`src/rtl/div_unit.sv`:
```
// Multi-cycle restoring divider for DIV/DIVU: it produces one quotient bit per cycle
// from the operand magnitudes and applies a sign fix-up on the final step.
module div_unit #(
  parameter int DW = 32
) (
  input  logic            clk,
  input  logic            rst,
  input  logic            signed_div_i,
  input  logic [DW-1:0]   opdata1_i,
  input  logic [DW-1:0]   opdata2_i,
  input  logic            start_i,
  input  logic            annul_i,
  output logic [2*DW-1:0] result_o,
  output logic            ready_o
);

  localparam int CW = $clog2(DW + 1);

  typedef enum logic [1:0] {
    FREE = 2'd0,
    DBZ  = 2'd1,
    ON   = 2'd2,
    END  = 2'd3
  } state_t;

  state_t            r_state, w_state_n;
  logic [CW-1:0]     r_cnt, w_cnt_n;
  logic [2*DW:0]     r_w, w_w_n;
  logic [DW-1:0]     r_divisor, w_divisor_n;
  logic              r_signed, w_signed_n;
  logic              r_sign1, w_sign1_n;
  logic              r_sign2, w_sign2_n;
  logic [2*DW-1:0]   r_result, w_result_n;
  logic              r_ready, w_ready_n;

  logic [DW-1:0]     w_mag1, w_mag2;
  logic [2*DW:0]     w_shift, w_step;
  logic [DW:0]       w_diff;
  logic              w_borrow;
  logic [DW-1:0]     w_quo, w_rem;
  logic              w_abort;

  assign w_mag1 = (signed_div_i && opdata1_i[DW-1]) ? (~opdata1_i + 1'b1) : opdata1_i;
  assign w_mag2 = (signed_div_i && opdata2_i[DW-1]) ? (~opdata2_i + 1'b1) : opdata2_i;

  // The top bit of W is always zero before a shift because the partial remainder stays below the divisor.
  assign w_shift  = r_w << 1;
  assign w_borrow = w_shift[2*DW:DW] < {1'b0, r_divisor};
  assign w_diff   = w_shift[2*DW:DW] - {1'b0, r_divisor};
  assign w_step   = w_borrow ? w_shift : {w_diff, w_shift[DW-1:1], 1'b1};

  assign w_quo = (r_signed && (r_sign1 ^ r_sign2)) ? (~w_step[DW-1:0] + 1'b1) : w_step[DW-1:0];
  assign w_rem = (r_signed && r_sign1) ? (~w_step[2*DW-1:DW] + 1'b1) : w_step[2*DW-1:DW];

  assign w_abort = annul_i || !start_i;

  always_comb begin
    w_state_n   = r_state;
    w_cnt_n     = r_cnt;
    w_w_n       = r_w;
    w_divisor_n = r_divisor;
    w_signed_n  = r_signed;
    w_sign1_n   = r_sign1;
    w_sign2_n   = r_sign2;
    w_result_n  = r_result;
    w_ready_n   = r_ready;

    case (r_state)
      FREE: begin
        w_ready_n  = 1'b0;
        w_result_n = '0;
        if (start_i && !annul_i) begin
          if (opdata2_i == '0) begin
            w_state_n = DBZ;
          end else begin
            w_state_n   = ON;
            w_cnt_n     = '0;
            w_w_n       = {{(DW+1){1'b0}}, w_mag1};
            w_divisor_n = w_mag2;
            w_signed_n  = signed_div_i;
            w_sign1_n   = opdata1_i[DW-1];
            w_sign2_n   = opdata2_i[DW-1];
          end
        end
      end
      DBZ: begin
        w_result_n = '0;
        if (w_abort) begin
          w_state_n = FREE;
          w_ready_n = 1'b0;
        end else begin
          w_state_n = END;
          w_ready_n = 1'b1;
        end
      end
      ON: begin
        if (w_abort) begin
          w_state_n  = FREE;
          w_ready_n  = 1'b0;
          w_result_n = '0;
        end else begin
          w_w_n   = w_step;
          w_cnt_n = r_cnt + CW'(1);
          if (r_cnt == CW'(DW - 1)) begin
            w_state_n  = END;
            w_ready_n  = 1'b1;
            w_result_n = {w_rem, w_quo};
          end
        end
      end
      END: begin
        if (w_abort) begin
          w_state_n  = FREE;
          w_ready_n  = 1'b0;
          w_result_n = '0;
        end
      end
      default: begin
        w_state_n  = FREE;
        w_ready_n  = 1'b0;
        w_result_n = '0;
      end
    endcase
  end

  always_ff @(posedge clk) begin
    if (rst) begin
      r_state   <= FREE;
      r_cnt     <= '0;
      r_w       <= '0;
      r_divisor <= '0;
      r_signed  <= 1'b0;
      r_sign1   <= 1'b0;
      r_sign2   <= 1'b0;
      r_result  <= '0;
      r_ready   <= 1'b0;
    end else begin
      r_state   <= w_state_n;
      r_cnt     <= w_cnt_n;
      r_w       <= w_w_n;
      r_divisor <= w_divisor_n;
      r_signed  <= w_signed_n;
      r_sign1   <= w_sign1_n;
      r_sign2   <= w_sign2_n;
      r_result  <= w_result_n;
      r_ready   <= w_ready_n;
    end
  end

  assign result_o = r_result;
  assign ready_o  = r_ready;

endmodule

```
`config.mk`:
```
export PLATFORM = asap7
export DESIGN_NAME = div_unit
export DESIGN_NICKNAME = d
export VERILOG_FILES = /design/src/rtl/div_unit.sv
export SDC_FILE = /design/constraint.sdc
export NUM_CORES = 1
export LEC_CHECK = 0
export ABC_AREA = 1
export BUFFER_PORTS_ARGS = -buffer_cell BUFx2_ASAP7_75t_R
export CAP_MARGIN = 20
export CELL_PAD_IN_SITES_DETAIL_PLACEMENT = 0
export CELL_PAD_IN_SITES_GLOBAL_PLACEMENT = 1
export CORE_MARGIN = 1
export CORE_UTILIZATION = 35
export CORNER = TC
export DETAILED_ROUTE_END_ITERATION = 8
export GPL_TIMING_DRIVEN = 0
export PLACE_DENSITY = 0.7
export SETUP_SLACK_MARGIN = 30.0
export SYNTH_ARGS = -nofsm -noshare
export SYNTH_HDL_FRONTEND = slang
export SYNTH_SLANG_ARGS = --single-unit
```
`constraint.sdc`:
```
# times in ps, capacitances in fF
create_clock -name clk -period 486 [get_ports clk]
set_input_delay 48.6 -clock clk [delete_from_list [all_inputs] [get_ports clk]]
set_output_delay 48.6 -clock clk [all_outputs]
set_load 1 [all_outputs]
```
==> tab_implementation.tex, run 1 <==
\begin{tabular}{lr}
\hline
Metric & Value \\
\hline
\multicolumn{2}{l}{\textbf{Floorplanning}} \\
Horizontal die dimension & 27.5 um \\
CORE AREA & 647 um\^{}2 \\
Initial Utilization & 35.3\% \\
Number of rows in the core area & 94 \\
Io pins & 134 \\
Die H & 27.5 um \\
Die area & 759 um\^{}2 \\
\multicolumn{2}{l}{\textbf{Drt}} \\
M3 wire len & 3340 um \\
M4 WL post-DR & 525 um \\
DRC violations left & 0 \\
Avg WL per Cell & 2.51 um \\
Detailed-route wire length & 6740 um \\
Wire length on M2 & 2750 um \\
Via density per instance & 7.04 \\
Via count & 18,921 \\
Violation count after the first detailed-routing iteration & 247 \\
Post-DRT Antenna Nets & 0 \\
Number of iterations in the first detailed-routing pass & 6 \\
\multicolumn{2}{l}{\textbf{Worst setup path}} \\
Origin of the critical flop-to-flop path & r\_divisor[28] \\
Worst reg-to-reg path cell count & 21 \\
CP Max Fanout & 8 \\
Register-to-register setup slack & -68 ps \\
Worst Path Required & 552 ps \\
Endpoint kind of the worst setup timing path & register \\
Critical Path AT & 621 ps \\
Critical path class & reg -> reg \\
Startpoint class of the critical path & register \\
Capture point of the worst reg-to-reg path & result\_o[45] \\
Critical path destination & result\_o[45] \\
Critical path startpoint & r\_divisor[28] \\
\multicolumn{2}{l}{\textbf{Placed design}} \\
Worst setup timing slack at the placement stage & -137 ps \\
Count of input and output buffers & 132 \\
Placer's final routability congestion estimate & 0.584 \\
Detail Placement HPWL & 5360 um \\
Placed cell count & 2,441 \\
Post-place instance area & 246 um\^{}2 \\
\multicolumn{2}{l}{\textbf{Final layout}} \\
Layout cell share with drive strength beyond 1 & 38.1\% \\
Number of filler cells placed in the layout & 3,399 \\
Summed area of non-filler cells in the final layout & 281 um\^{}2 \\
Non-filler instance count after layout & 2,687 \\
Number of antenna diodes & 0 \\
Layout net count & 2,508 \\
Growth of design area from synthesis to finish & 23.2\% \\
\multicolumn{2}{l}{\textbf{Clock network}} \\
Buffer cell driving the clock tree root & BUFx8 \\
Level count of the clock H-tree & 4 \\
\# clock sinks & 172 \\
Worst-Skew Late Latency & 89 ps \\
Clock Path Buffers & 2 \\
CTS buffer count & 17 \\
CTS tree & built \\
Clock-pin slew of the registers on the worst-case setup and hold paths & 14 ps \\
\multicolumn{2}{l}{\textbf{STA}} \\
Clock skew after layout & 14.5 ps \\
Pin slew with the least headroom to its limit & 109 ps \\
Final period utilization & 114\% \\
Max-slew headroom & 65.8\% \\
Count of pins over their slew limit & 0 \\
Unrepaired setup endpoints after global routing & yes \\
Final setup violation count & 59 \\
Crit path time final & 554 ps \\
Setup slack of the critical path after layout & -68.4 ps \\
Worst hold margin & 4.78 ps \\
Fin. Hold Viols & 0 \\
FMAX & 1.80 GHz \\
\multicolumn{2}{l}{\textbf{Global routing}} \\
Overall global routing resource usage & 10.6\% \\
Total gr overflow & 0 \\
Maximum number of pins on one net before global-route repair & 17 \\
Vias in the first global route & 17,111 \\
Global-route wire length before repair & 9850 um \\
\multicolumn{2}{l}{\textbf{Power}} \\
Post-layout power & 1380 uW \\
Cell leakage power & 0.298 uW \\
Power density of the placed cells & 4900 nW/um\^{}2 \\
Maximum ir drop on the vdd rail & 2350 uV \\
\multicolumn{2}{l}{\textbf{Yosys}} \\
Cell variety after synth & 38 \\
Total standard cell area after synthesis & 228 um\^{}2 \\
Main area contributors after synthesis & DFFHQNx1 22\%, NAND2x1 11\%, AOI21x1 11\% \\
Gate Count Post-Synth & 2,073 \\
Share of the synthesized area in the top cell type & 22.0\% \\
Seq cells post-synth & 172 \\
Top cell type by total area after synthesis & DFFHQNx1 \\
Average cell area after synthesis & 0.110 um\^{}2 \\
Primary FF master, synth & DFFHQNx1 \\
Synth Warn \# & 1 \\
Async set or reset register ratio after synthesis & 0\% \\
Net count of the mapped netlist & 2,143 \\
Seq/Total Area, Yosys & 22.0\% \\
\multicolumn{2}{l}{\textbf{Outcome}} \\
Status & complete, but fails checks \\
Failing checks & setup timing \\
\multicolumn{2}{l}{\textbf{Min path}} \\
Type of the worst min-delay path & in -> reg \\
\multicolumn{2}{l}{\textbf{Job}} \\
Max capacitance violation total & 0 \\
\hline
\end{tabular}
[worst min-delay path by stage]
| stage | startpoint | end | slack, ps | depth (start not counted) |
|---|---|---|---|---|
| 3_5_place_dp | result_o[51] | result_o[51] | 69 | 3 |
| 5_1_grt | opdata2_i[23] | r_divisor[23] | 0.5 | 4 |
| 6_report | opdata2_i[23] | r_divisor[23] | 5 | 4 |
| 3_3_place_gp | r_cnt[3] | r_cnt[3] | 69 | 2 |
| 4_1_cts | opdata1_i[14] | r_w[14] | 2 | 4 |
| 2_1_floorplan | signed_div_i | r_divisor[31] | 66 | 3 |
[critical path, cell delays in order, from the launching register on]
cell and delay [ps]:
DFFHQNx2 68, XNOR2x2 43, NAND2x1 20, INVx2 13, NAND2x1 19, NOR2x1 20
NAND2x1 20, NAND2x1 14, INVx1 13, OAI21x1 32, BUFx6f 36, BUFx6f 24
NAND2x2 13, AND2x4 24, NOR2x2 13, AND2x2 24, NAND2x1 12, OAI21x1 24
BUFx3 32, AOI21x1 11, OA21x2 25, OA21x2 21
[cells in the mapped netlist, types with 2 or more instances]
cell,number
INVx1,302
BUFx2,80
OA211x2,6
AOI221x1,2
BUFx3,5
NOR2x1,203
XNOR2x2,41
NOR3x1,9
OAI21x1,144
OR4x1,2
OA21x2,101
NOR2x2,4
AND5x1,6
AO21x1,135
OAI22x1,6
AO32x1,8
OR2x2,9
DFFHQNx1,172
AOI21x1,216
AND3x1,45
AND2x2,104
OR3x1,28
NAND2x1,297
AND4x1,10
XOR2x2,77
BUFx4f,2
NAND3x1,20
AOI211x1,3
AO22x1,25
NAND2x2,3
[timing repair]
action                                 in CTS  in global routing
cloned                                      2                  1
pin swaps                                 114                105
setup endpoints to repair                  85                128
setup buffers                             127                 72
endpoints found under the hold margin      12                  0
hold buffers                               12                  0
resized for setup                         130                 60
[metal layers]
metal / GRT usage, % / vias to the layer above / part of all wire [%]
M1: - / 7421 / -
M7: 0 / - / 0
M2: 25.0 / 10464 / 41
M5: 1.78 / 0 / 1.8
M6: 0 / 0 / 0
M4: 2.70 / 116 / 7.8
M3: 21.9 / 920 / 50
[final cells by class]
class | instances | area [um^2] | share of cell area, %
multi-input combinational | 1510 | 163 | 57.9
clock inverter | 10 | 1.87 | 0.663
tap | 236 | 6.88 | 2.45
sequential | 172 | 50.4 | 17.9
timing repair buffer | 346 | 30.8 | 10.9
inverter | 303 | 13.9 | 4.93
buffer | 88 | 7.90 | 2.81
clock buffer | 22 | 6.71 | 2.38
[state kept, by name, indices dropped and copies added, names as in the netlist]
signal,count
r_w,64
result_o,64
r_divisor,32
r_cnt,6
r_state,2
r_sign1,1
r_sign2,1
r_signed,1
ready_o,1
[where the power goes]
part	internal, uW	leakage [uW]	total, uW	switching, uW
sequential	437	0.0389	456	18.7
clock	308	0.0119	514	206
combinational	186	0.247	409	222
total	931	0.298	1380	447
[stage by stage]
stage          utilization (%)  setup TNS (ps)
2_1_floorplan                -            -577
3_3_place_gp              38.0           -6792
3_5_place_dp              38.0           -7169
4_1_cts                   42.1           -1564
5_1_grt                   43.5           -3527
6_report                  43.5           -2595
[cell usage in the layout (no fill, tap or decap), types with 10 or more instances in the layout]
cell type and n:
OAI21x1 144, AND4x1 10, AND2x4 11, AO22x1 24
XOR2x2 77, AND3x1 42, BUFx6f 47, NOR2x2 29
BUFx2 208, NAND3x1 17, DFFHQNx1 155, NAND2x2 36
AND2x2 94, OR3x1 27, INVx2 32, OA21x2 101
DFFHQNx2 17, XNOR2x2 41, NOR2x1 178, NAND2x1 264
BUFx3 170, AOI21x1 216, INVx1 267, AO21x1 132
BUFx16f 16
[cell families (layout without fill, tap and decap cells)]
| kind of cell | Yosys count | in the layout | synth area share (%) |
|---|---|---|---|
| compound gates | 647 | 647 | 31.1 |
| xor+xnor | 119 | 119 | 8.36 |
| fa+ha+maj | 2 | 2 | 0.147 |
| buf+inv | 391 | 769 | 8.72 |
| flops | 172 | 172 | 22.0 |
| simple gates | 742 | 742 | 29.7 |
No activity file was read; power rests on OpenSTA's default activity.
==> run 2, diff against run 1 <==
--- a/config.mk
+++ b/config.mk
@@ -14,8 +14,8 @@
 export CORE_UTILIZATION = 35
 export CORNER = TC
 export DETAILED_ROUTE_END_ITERATION = 8
-export GPL_TIMING_DRIVEN = 0
-export PLACE_DENSITY = 0.7
+export GPL_TIMING_DRIVEN = 1
+export PLACE_DENSITY = 0.68
 export SETUP_SLACK_MARGIN = 30.0
 export SYNTH_ARGS = -nofsm -noshare
 export SYNTH_HDL_FRONTEND = slang
==> constraint.sdc (replaced) <==
# times in ps, capacitances in fF
create_clock -name clk -period 670 [get_ports clk]
set_input_delay 67 -clock clk [delete_from_list [all_inputs] [get_ports clk]]
set_output_delay 67 -clock clk [all_outputs]
set_load 1 [all_outputs]
==> tab_implementation.tex, run 2 (synthesis gave the netlist of run 1 again) <==
\begin{tabular}{lr}
\hline
Metric & Value \\
\hline
\multicolumn{2}{l}{\textbf{Outcome}} \\
Status & finished clean \\
\multicolumn{2}{l}{\textbf{Floorplanning}} \\
CORE AREA & 647 um\^{}2 \\
Die area & 759 um\^{}2 \\
Number of rows in the core area & 94 \\
Die H & 27.5 um \\
Horizontal die dimension & 27.5 um \\
Initial Utilization & 35.3\% \\
Io pins & 134 \\
\multicolumn{2}{l}{\textbf{Global routing}} \\
Total gr overflow & 0 \\
Vias in the first global route & 15,862 \\
Maximum number of pins on one net before global-route repair & 78 \\
Overall global routing resource usage & 9.70\% \\
Global-route wire length before repair & 9130 um \\
\multicolumn{2}{l}{\textbf{Placed design}} \\
Placer's final routability congestion estimate & 0.577 \\
Detail Placement HPWL & 4880 um \\
Post-place instance area & 241 um\^{}2 \\
Count of input and output buffers & 133 \\
\multicolumn{2}{l}{\textbf{Drt}} \\
Via density per instance & 7.20 \\
Avg WL per Cell & 2.53 um \\
Post-DRT Antenna Nets & 0 \\
Number of iterations in the first detailed-routing pass & 4 \\
Via count & 17,362 \\
Detailed-route wire length & 6090 um \\
Violation count after the first detailed-routing iteration & 194 \\
DRC violations left & 0 \\
\multicolumn{2}{l}{\textbf{Worst setup path}} \\
Critical Path AT & 681 ps \\
Endpoint kind of the worst setup timing path & register \\
Startpoint class of the critical path & register \\
CP Max Fanout & 21 \\
Critical path class & reg -> reg \\
Worst Path Required & 733 ps \\
\multicolumn{2}{l}{\textbf{Clock network}} \\
Buffer cell driving the clock tree root & BUFx8 \\
Level count of the clock H-tree & 4 \\
Quantity of hold-fixing buffers added after cts & 0 \\
\# clock sinks & 172 \\
CTS buffer count & 17 \\
Clock-pin slew of the registers on the worst-case setup and hold paths & 15 ps \\
Worst-Skew Late Latency & 89 ps \\
Clock Path Buffers & 2 \\
CTS tree & built \\
\multicolumn{2}{l}{\textbf{Power}} \\
Cell leakage power & 0.234 uW \\
Maximum ir drop on the vdd rail & 1770 uV \\
Power density of the placed cells & 3690 nW/um\^{}2 \\
\multicolumn{2}{l}{\textbf{Final layout}} \\
Leading cell type in the layout, fill and taps excluded & INVx1 \\
Post-route core utilization & 38.6\% \\
Layout net count & 2,232 \\
Growth of design area from synthesis to finish & 9.30\% \\
Summed area of non-filler cells in the final layout & 250 um\^{}2 \\
Layout cell share with drive strength beyond 1 & 25.0\% \\
Most frequent cells in the layout & 299 x INVx1, 297 x NAND2x1, 216 x AOI21x1 \\
Number of antenna diodes & 0 \\
\multicolumn{2}{l}{\textbf{STA}} \\
Final period utilization & 92.3\% \\
Setup TNS & 0 ps \\
Unrepaired setup endpoints after global routing & no \\
Clock skew after layout & 13.4 ps \\
Crit path time final & 618 ps \\
Max-slew headroom & 25.6\% \\
Final setup violation count & 0 \\
Count of pins over their slew limit & 0 \\
FMAX & 1.62 GHz \\
Pin slew with the least headroom to its limit & 238 ps \\
Fin. Hold Viols & 0 \\
\multicolumn{2}{l}{\textbf{Min path}} \\
Type of the worst min-delay path & in -> reg \\
\multicolumn{2}{l}{\textbf{Job}} \\
Max capacitance violation total & 0 \\
\hline
\end{tabular}
-- run 2: cell types whose count changed in the layout (fill, tap and decap cells not counted), moves of 16 or more --
| cell | delta |
|---|---|
| NAND2x2 | -33 |
| BUFx2 | -76 |
| DFFHQNx2 | -16 |
| INVx2 | -28 |
| DFFHQNx1 | +16 |
| NOR2x1 | +24 |
| INVx1 | +32 |
| NAND2x1 | +33 |
| NOR2x2 | -24 |
| BUFx6f | -41 |
| BUFx3 | -150 |
-- run 2: power by group --
group	internal (uW)	total (uW)	switching, uW
Combinational	99.7	244	144
Clock	191	345	155
Sequential	316	330	14.1
Total	607	920	313
-- run 2: critical path, stage by stage (launching register included) --
cell and delay, ps:
DFFHQNx1 68, INVx1 25, NOR2x1 22, NOR2x1 20
NAND2x1 25, NOR2x1 25, AND2x2 28, AND2x2 23
INVx1 11, OAI21x1 12, BUFx3 42, NAND2x1 28
OAI21x1 31, NAND2x1 28, INVx1 19, NAND2x1 26
NOR2x2 28, AOI21x1 28, NOR2x1 28, XOR2x2 39
NAND2x1 9, AOI21x1 14
-- run 2: layout make-up --
| class | count | area [um^2] |
|---|---|---|
| Fill cell | 3316 | 397 |
| Multi-Input combinational cell | 1510 | 158 |
| Sequential cell | 172 | 50.2 |
| Inverter | 303 | 13.3 |
| Timing Repair Buffer | 158 | 12.2 |
| Tap cell | 236 | 6.88 |
| Clock buffer | 19 | 5.63 |
| Clock inverter | 13 | 3.02 |
-- run 2: what timing repair did --
| action | CTS | global route |
|---|---|---|
| setup buffers | 0 | 2 |
| setup endpoints to repair | 0 | 4 |
| gates resized for setup | 0 | 2 |
-- run 2: path summary, 6_finish.rpt --
check | start | to | slack [ps] | cells after the start
max reg2reg | r_w[48] | result_o[50] | 52 | 21
max | r_w[48] | result_o[50] | 52 | 21
min | opdata2_i[11] | r_divisor[11] | 14 | 3
min reg2reg | result_o[12] | result_o[12] | 70 | 3
-- run 2: metrics by stage --
| stage | cells | hold slack [ps] | setup slack, ps | power [uW] |
|---|---|---|---|---|
| 2_1_floorplan | 2073 | 67.0 | 133 | 545 |
| 3_3_place_gp | 2377 | 69.3 | 64.4 | 582 |
| 3_5_place_dp | 2377 | 69.7 | 59.2 | 583 |
| 4_1_cts | 2409 | 10.1 | 50.5 | 924 |
| 5_1_grt | 2411 | 10.2 | 30.1 | 946 |
| 6_report | 2411 | 13.7 | 51.7 | 920 |
-- run 2: per-layer routing --
| metal | routed length [um] | global-route usage, % | up-vias |
|---|---|---|---|
| M6 | 0 | 0 | 0 |
| M3 | 2940 | 19.4 | 755 |
| M7 | 0 | 0 | - |
| M2 | 2630 | 23.5 | 9616 |
| M4 | 414 | 2.49 | 122 |
| M1 | - | - | 6869 |
| M5 | 113 | 1.69 | 0 |
==> run 3, diff against run 2 <==
--- a/config.mk
+++ b/config.mk
@@ -8,15 +8,14 @@
 export ABC_AREA = 1
 export BUFFER_PORTS_ARGS = -buffer_cell BUFx2_ASAP7_75t_R
 export CAP_MARGIN = 20
-export CELL_PAD_IN_SITES_DETAIL_PLACEMENT = 0
-export CELL_PAD_IN_SITES_GLOBAL_PLACEMENT = 1
 export CORE_MARGIN = 1
 export CORE_UTILIZATION = 35
 export CORNER = TC
 export DETAILED_ROUTE_END_ITERATION = 8
 export GPL_TIMING_DRIVEN = 1
-export PLACE_DENSITY = 0.68
+export PLACE_DENSITY = 0.56
 export SETUP_SLACK_MARGIN = 30.0
+export SLEW_MARGIN = 20
 export SYNTH_ARGS = -nofsm -noshare
 export SYNTH_HDL_FRONTEND = slang
 export SYNTH_SLANG_ARGS = --single-unit
==> constraint.sdc (replaced) <==
# times in ps, capacitances in fF
create_clock -name clk -period 670 [get_ports clk]
set_input_delay 67 -clock clk [delete_from_list [all_inputs] [get_ports clk]]
set_output_delay 67 -clock clk [all_outputs]
set_load 5 [all_outputs]
==> tab_implementation.tex, run 3 (synthesis gave the netlist of run 1 again) <==
\begin{tabular}{lr}
\hline
Metric & Value \\
\hline
\multicolumn{2}{l}{\textbf{Final layout}} \\
Layout cell share with drive strength beyond 1 & 25.0\% \\
Number of filler cells placed in the layout & 3,342 \\
Post-route core utilization & 38.5\% \\
Number of antenna diodes & 0 \\
Most frequent cells in the layout & 299 x INVx1, 297 x NAND2x1, 216 x AOI21x1 \\
Growth of design area from synthesis to finish & 9.19\% \\
Leading cell type in the layout, fill and taps excluded & INVx1 \\
Layout net count & 2,238 \\
\multicolumn{2}{l}{\textbf{Floorplanning}} \\
Number of rows in the core area & 94 \\
Initial Utilization & 35.3\% \\
Io pins & 134 \\
Die area & 759 um\^{}2 \\
CORE AREA & 647 um\^{}2 \\
Horizontal die dimension & 27.5 um \\
Die H & 27.5 um \\
\multicolumn{2}{l}{\textbf{Drt}} \\
Violation count after the first detailed-routing iteration & 192 \\
DRC violations left & 0 \\
M3 wire len & 3000 um \\
Avg WL per Cell & 2.51 um \\
Wire length on M2 & 2520 um \\
Number of iterations in the first detailed-routing pass & 4 \\
Via count & 17,342 \\
Detailed-route wire length & 6060 um \\
M4 WL post-DR & 420 um \\
Via density per instance & 7.18 \\
Post-DRT Antenna Nets & 0 \\
\multicolumn{2}{l}{\textbf{Worst setup path}} \\
Most frequent cell on the critical path & NAND2x1 \\
Cells along the critical path & XNOR2x2, NAND2x1, INVx1, NAND2x1, NOR2x1, NAND2x1, NAND2x1, INVx1, OAI21x1, BUFx6f, NAND2x1, OAI21x1, NAND2x1, INVx1, NAND2x1, NOR2x1, AOI21x1, NOR2x1, XOR2x2, NAND2x1, AOI21x1 \\
Critical Path AT & 667 ps \\
CP Max Fanout & 12 \\
Delay of the slowest critical-path stage & 77 ps \\
Endpoint kind of the worst setup timing path & register \\
Critical-path top delay cell & DFFHQNx1 \\
Critical path class & reg -> reg \\
Startpoint class of the critical path & register \\
Worst Path Required & 731 ps \\
\multicolumn{2}{l}{\textbf{STA}} \\
FMAX & 1.65 GHz \\
Setup slack of the critical path after layout & 64.4 ps \\
Max-slew headroom & 34.2\% \\
Final setup violation count & 0 \\
Setup TNS & 0 ps \\
Count of pins over their slew limit & 0 \\
Crit path time final & 606 ps \\
Clock skew after layout & 9.28 ps \\
Final period utilization & 90.4\% \\
Unrepaired setup endpoints after global routing & no \\
Pin slew with the least headroom to its limit & 210 ps \\
Fin. Hold Viols & 0 \\
\multicolumn{2}{l}{\textbf{Power}} \\
Maximum ir drop on the vdd rail & 1590 uV \\
Post-layout power & 935 uW \\
Power density of the placed cells & 3750 nW/um\^{}2 \\
Cell leakage power & 0.236 uW \\
\multicolumn{2}{l}{\textbf{Clock network}} \\
Clock Path Buffers & 2 \\
Quantity of hold-fixing buffers added after cts & 0 \\
CTS buffer count & 17 \\
\# clock sinks & 172 \\
Clock-pin slew of the registers on the worst-case setup and hold paths & 14 ps \\
CTS tree & built \\
Level count of the clock H-tree & 4 \\
Total of cells resized after clock tree synthesis & 0 \\
Worst-Skew Late Latency & 84 ps \\
Buffer cell driving the clock tree root & BUFx8 \\
\multicolumn{2}{l}{\textbf{Min path}} \\
Type of the worst min-delay path & in -> reg \\
\multicolumn{2}{l}{\textbf{Global routing}} \\
Overall global routing resource usage & 9.67\% \\
Global-route wire length before repair & 9130 um \\
Total gr overflow & 0 \\
Maximum number of pins on one net before global-route repair & 67 \\
Vias in the first global route & 15,832 \\
\multicolumn{2}{l}{\textbf{Placed design}} \\
Placer's final routability congestion estimate & 0.597 \\
Worst setup timing slack at the placement stage & 38.5 ps \\
Count of input and output buffers & 133 \\
Detail Placement HPWL & 4890 um \\
\multicolumn{2}{l}{\textbf{Job}} \\
Max capacitance violation total & 0 \\
\multicolumn{2}{l}{\textbf{Outcome}} \\
Status & finished clean \\
\hline
\end{tabular}
run 3: changes by cell type in the layout (fill, tap and decap cells not counted), sizes merged:
cell	previous run	this run
BUF	177	187
CKINVDC	8	2
INV	308	309
run 3: path summary, 6_finish.rpt:
path	from	depth (start not counted)	slack, ps	end
hold reg to reg	result_o[51]	3	70	result_o[51]
hold / removal	opdata2_i[11]	3	17	r_divisor[11]
setup reg to reg	r_divisor[28]	21	64	result_o[50]
setup / recovery	r_divisor[28]	21	64	result_o[50]
run 3: where the power goes:
group	leakage (uW)	internal [uW]	total (uW)	switching [uW]
Combinational	0.186	100	245	144
Clock	0.0114	217	359	143
Sequential	0.0380	317	331	14.0
run 3: layout make-up:
| class | count | area [um^2] | share of cell area [%] |
|---|---|---|---|
| Clock inverter | 8 | 1.27 | 0.509 |
| Timing Repair Buffer | 164 | 12.8 | 5.15 |
| Tap cell | 236 | 6.88 | 2.76 |
| Inverter | 303 | 13.3 | 5.34 |
| Multi-Input combinational cell | 1510 | 158 | 63.5 |
| Clock buffer | 23 | 6.60 | 2.65 |
| Sequential cell | 172 | 50.2 | 20.1 |
run 3: through the flow:
stage / cells / hold WS, ps / instance area, um^2
2_1_floorplan: 2073 / 67.0 / 228
3_3_place_gp: 2381 / 69.4 / 241
3_5_place_dp: 2381 / 69.6 / 241
4_1_cts: 2413 / 13.8 / 249
5_1_grt: 2416 / 13.2 / 249
6_report: 2416 / 17.0 / 249
run 3: worst max-delay path: cells and delay by family, from the launching register on:
family	cells	cell delay, ps
simple gates	11	235
buf+inv	4	78
xor+xnor	2	91
compound gates	4	96
flops	1	77
run 3: repair_timing:
action / 4_1_cts / 5_1_grt
pin swaps: 1 / 0
setup buffers: 1 / 3
setup endpoints to repair: 2 / 1
run 3: per-layer routing:
metal | track usage, % | share of wire [%]
M4 | 2.20 | 6.9
M6 | 0 | 0
M3 | 19.8 | 50
M7 | 0 | 0
M2 | 22.9 | 42
M5 | 1.82 | 2.0
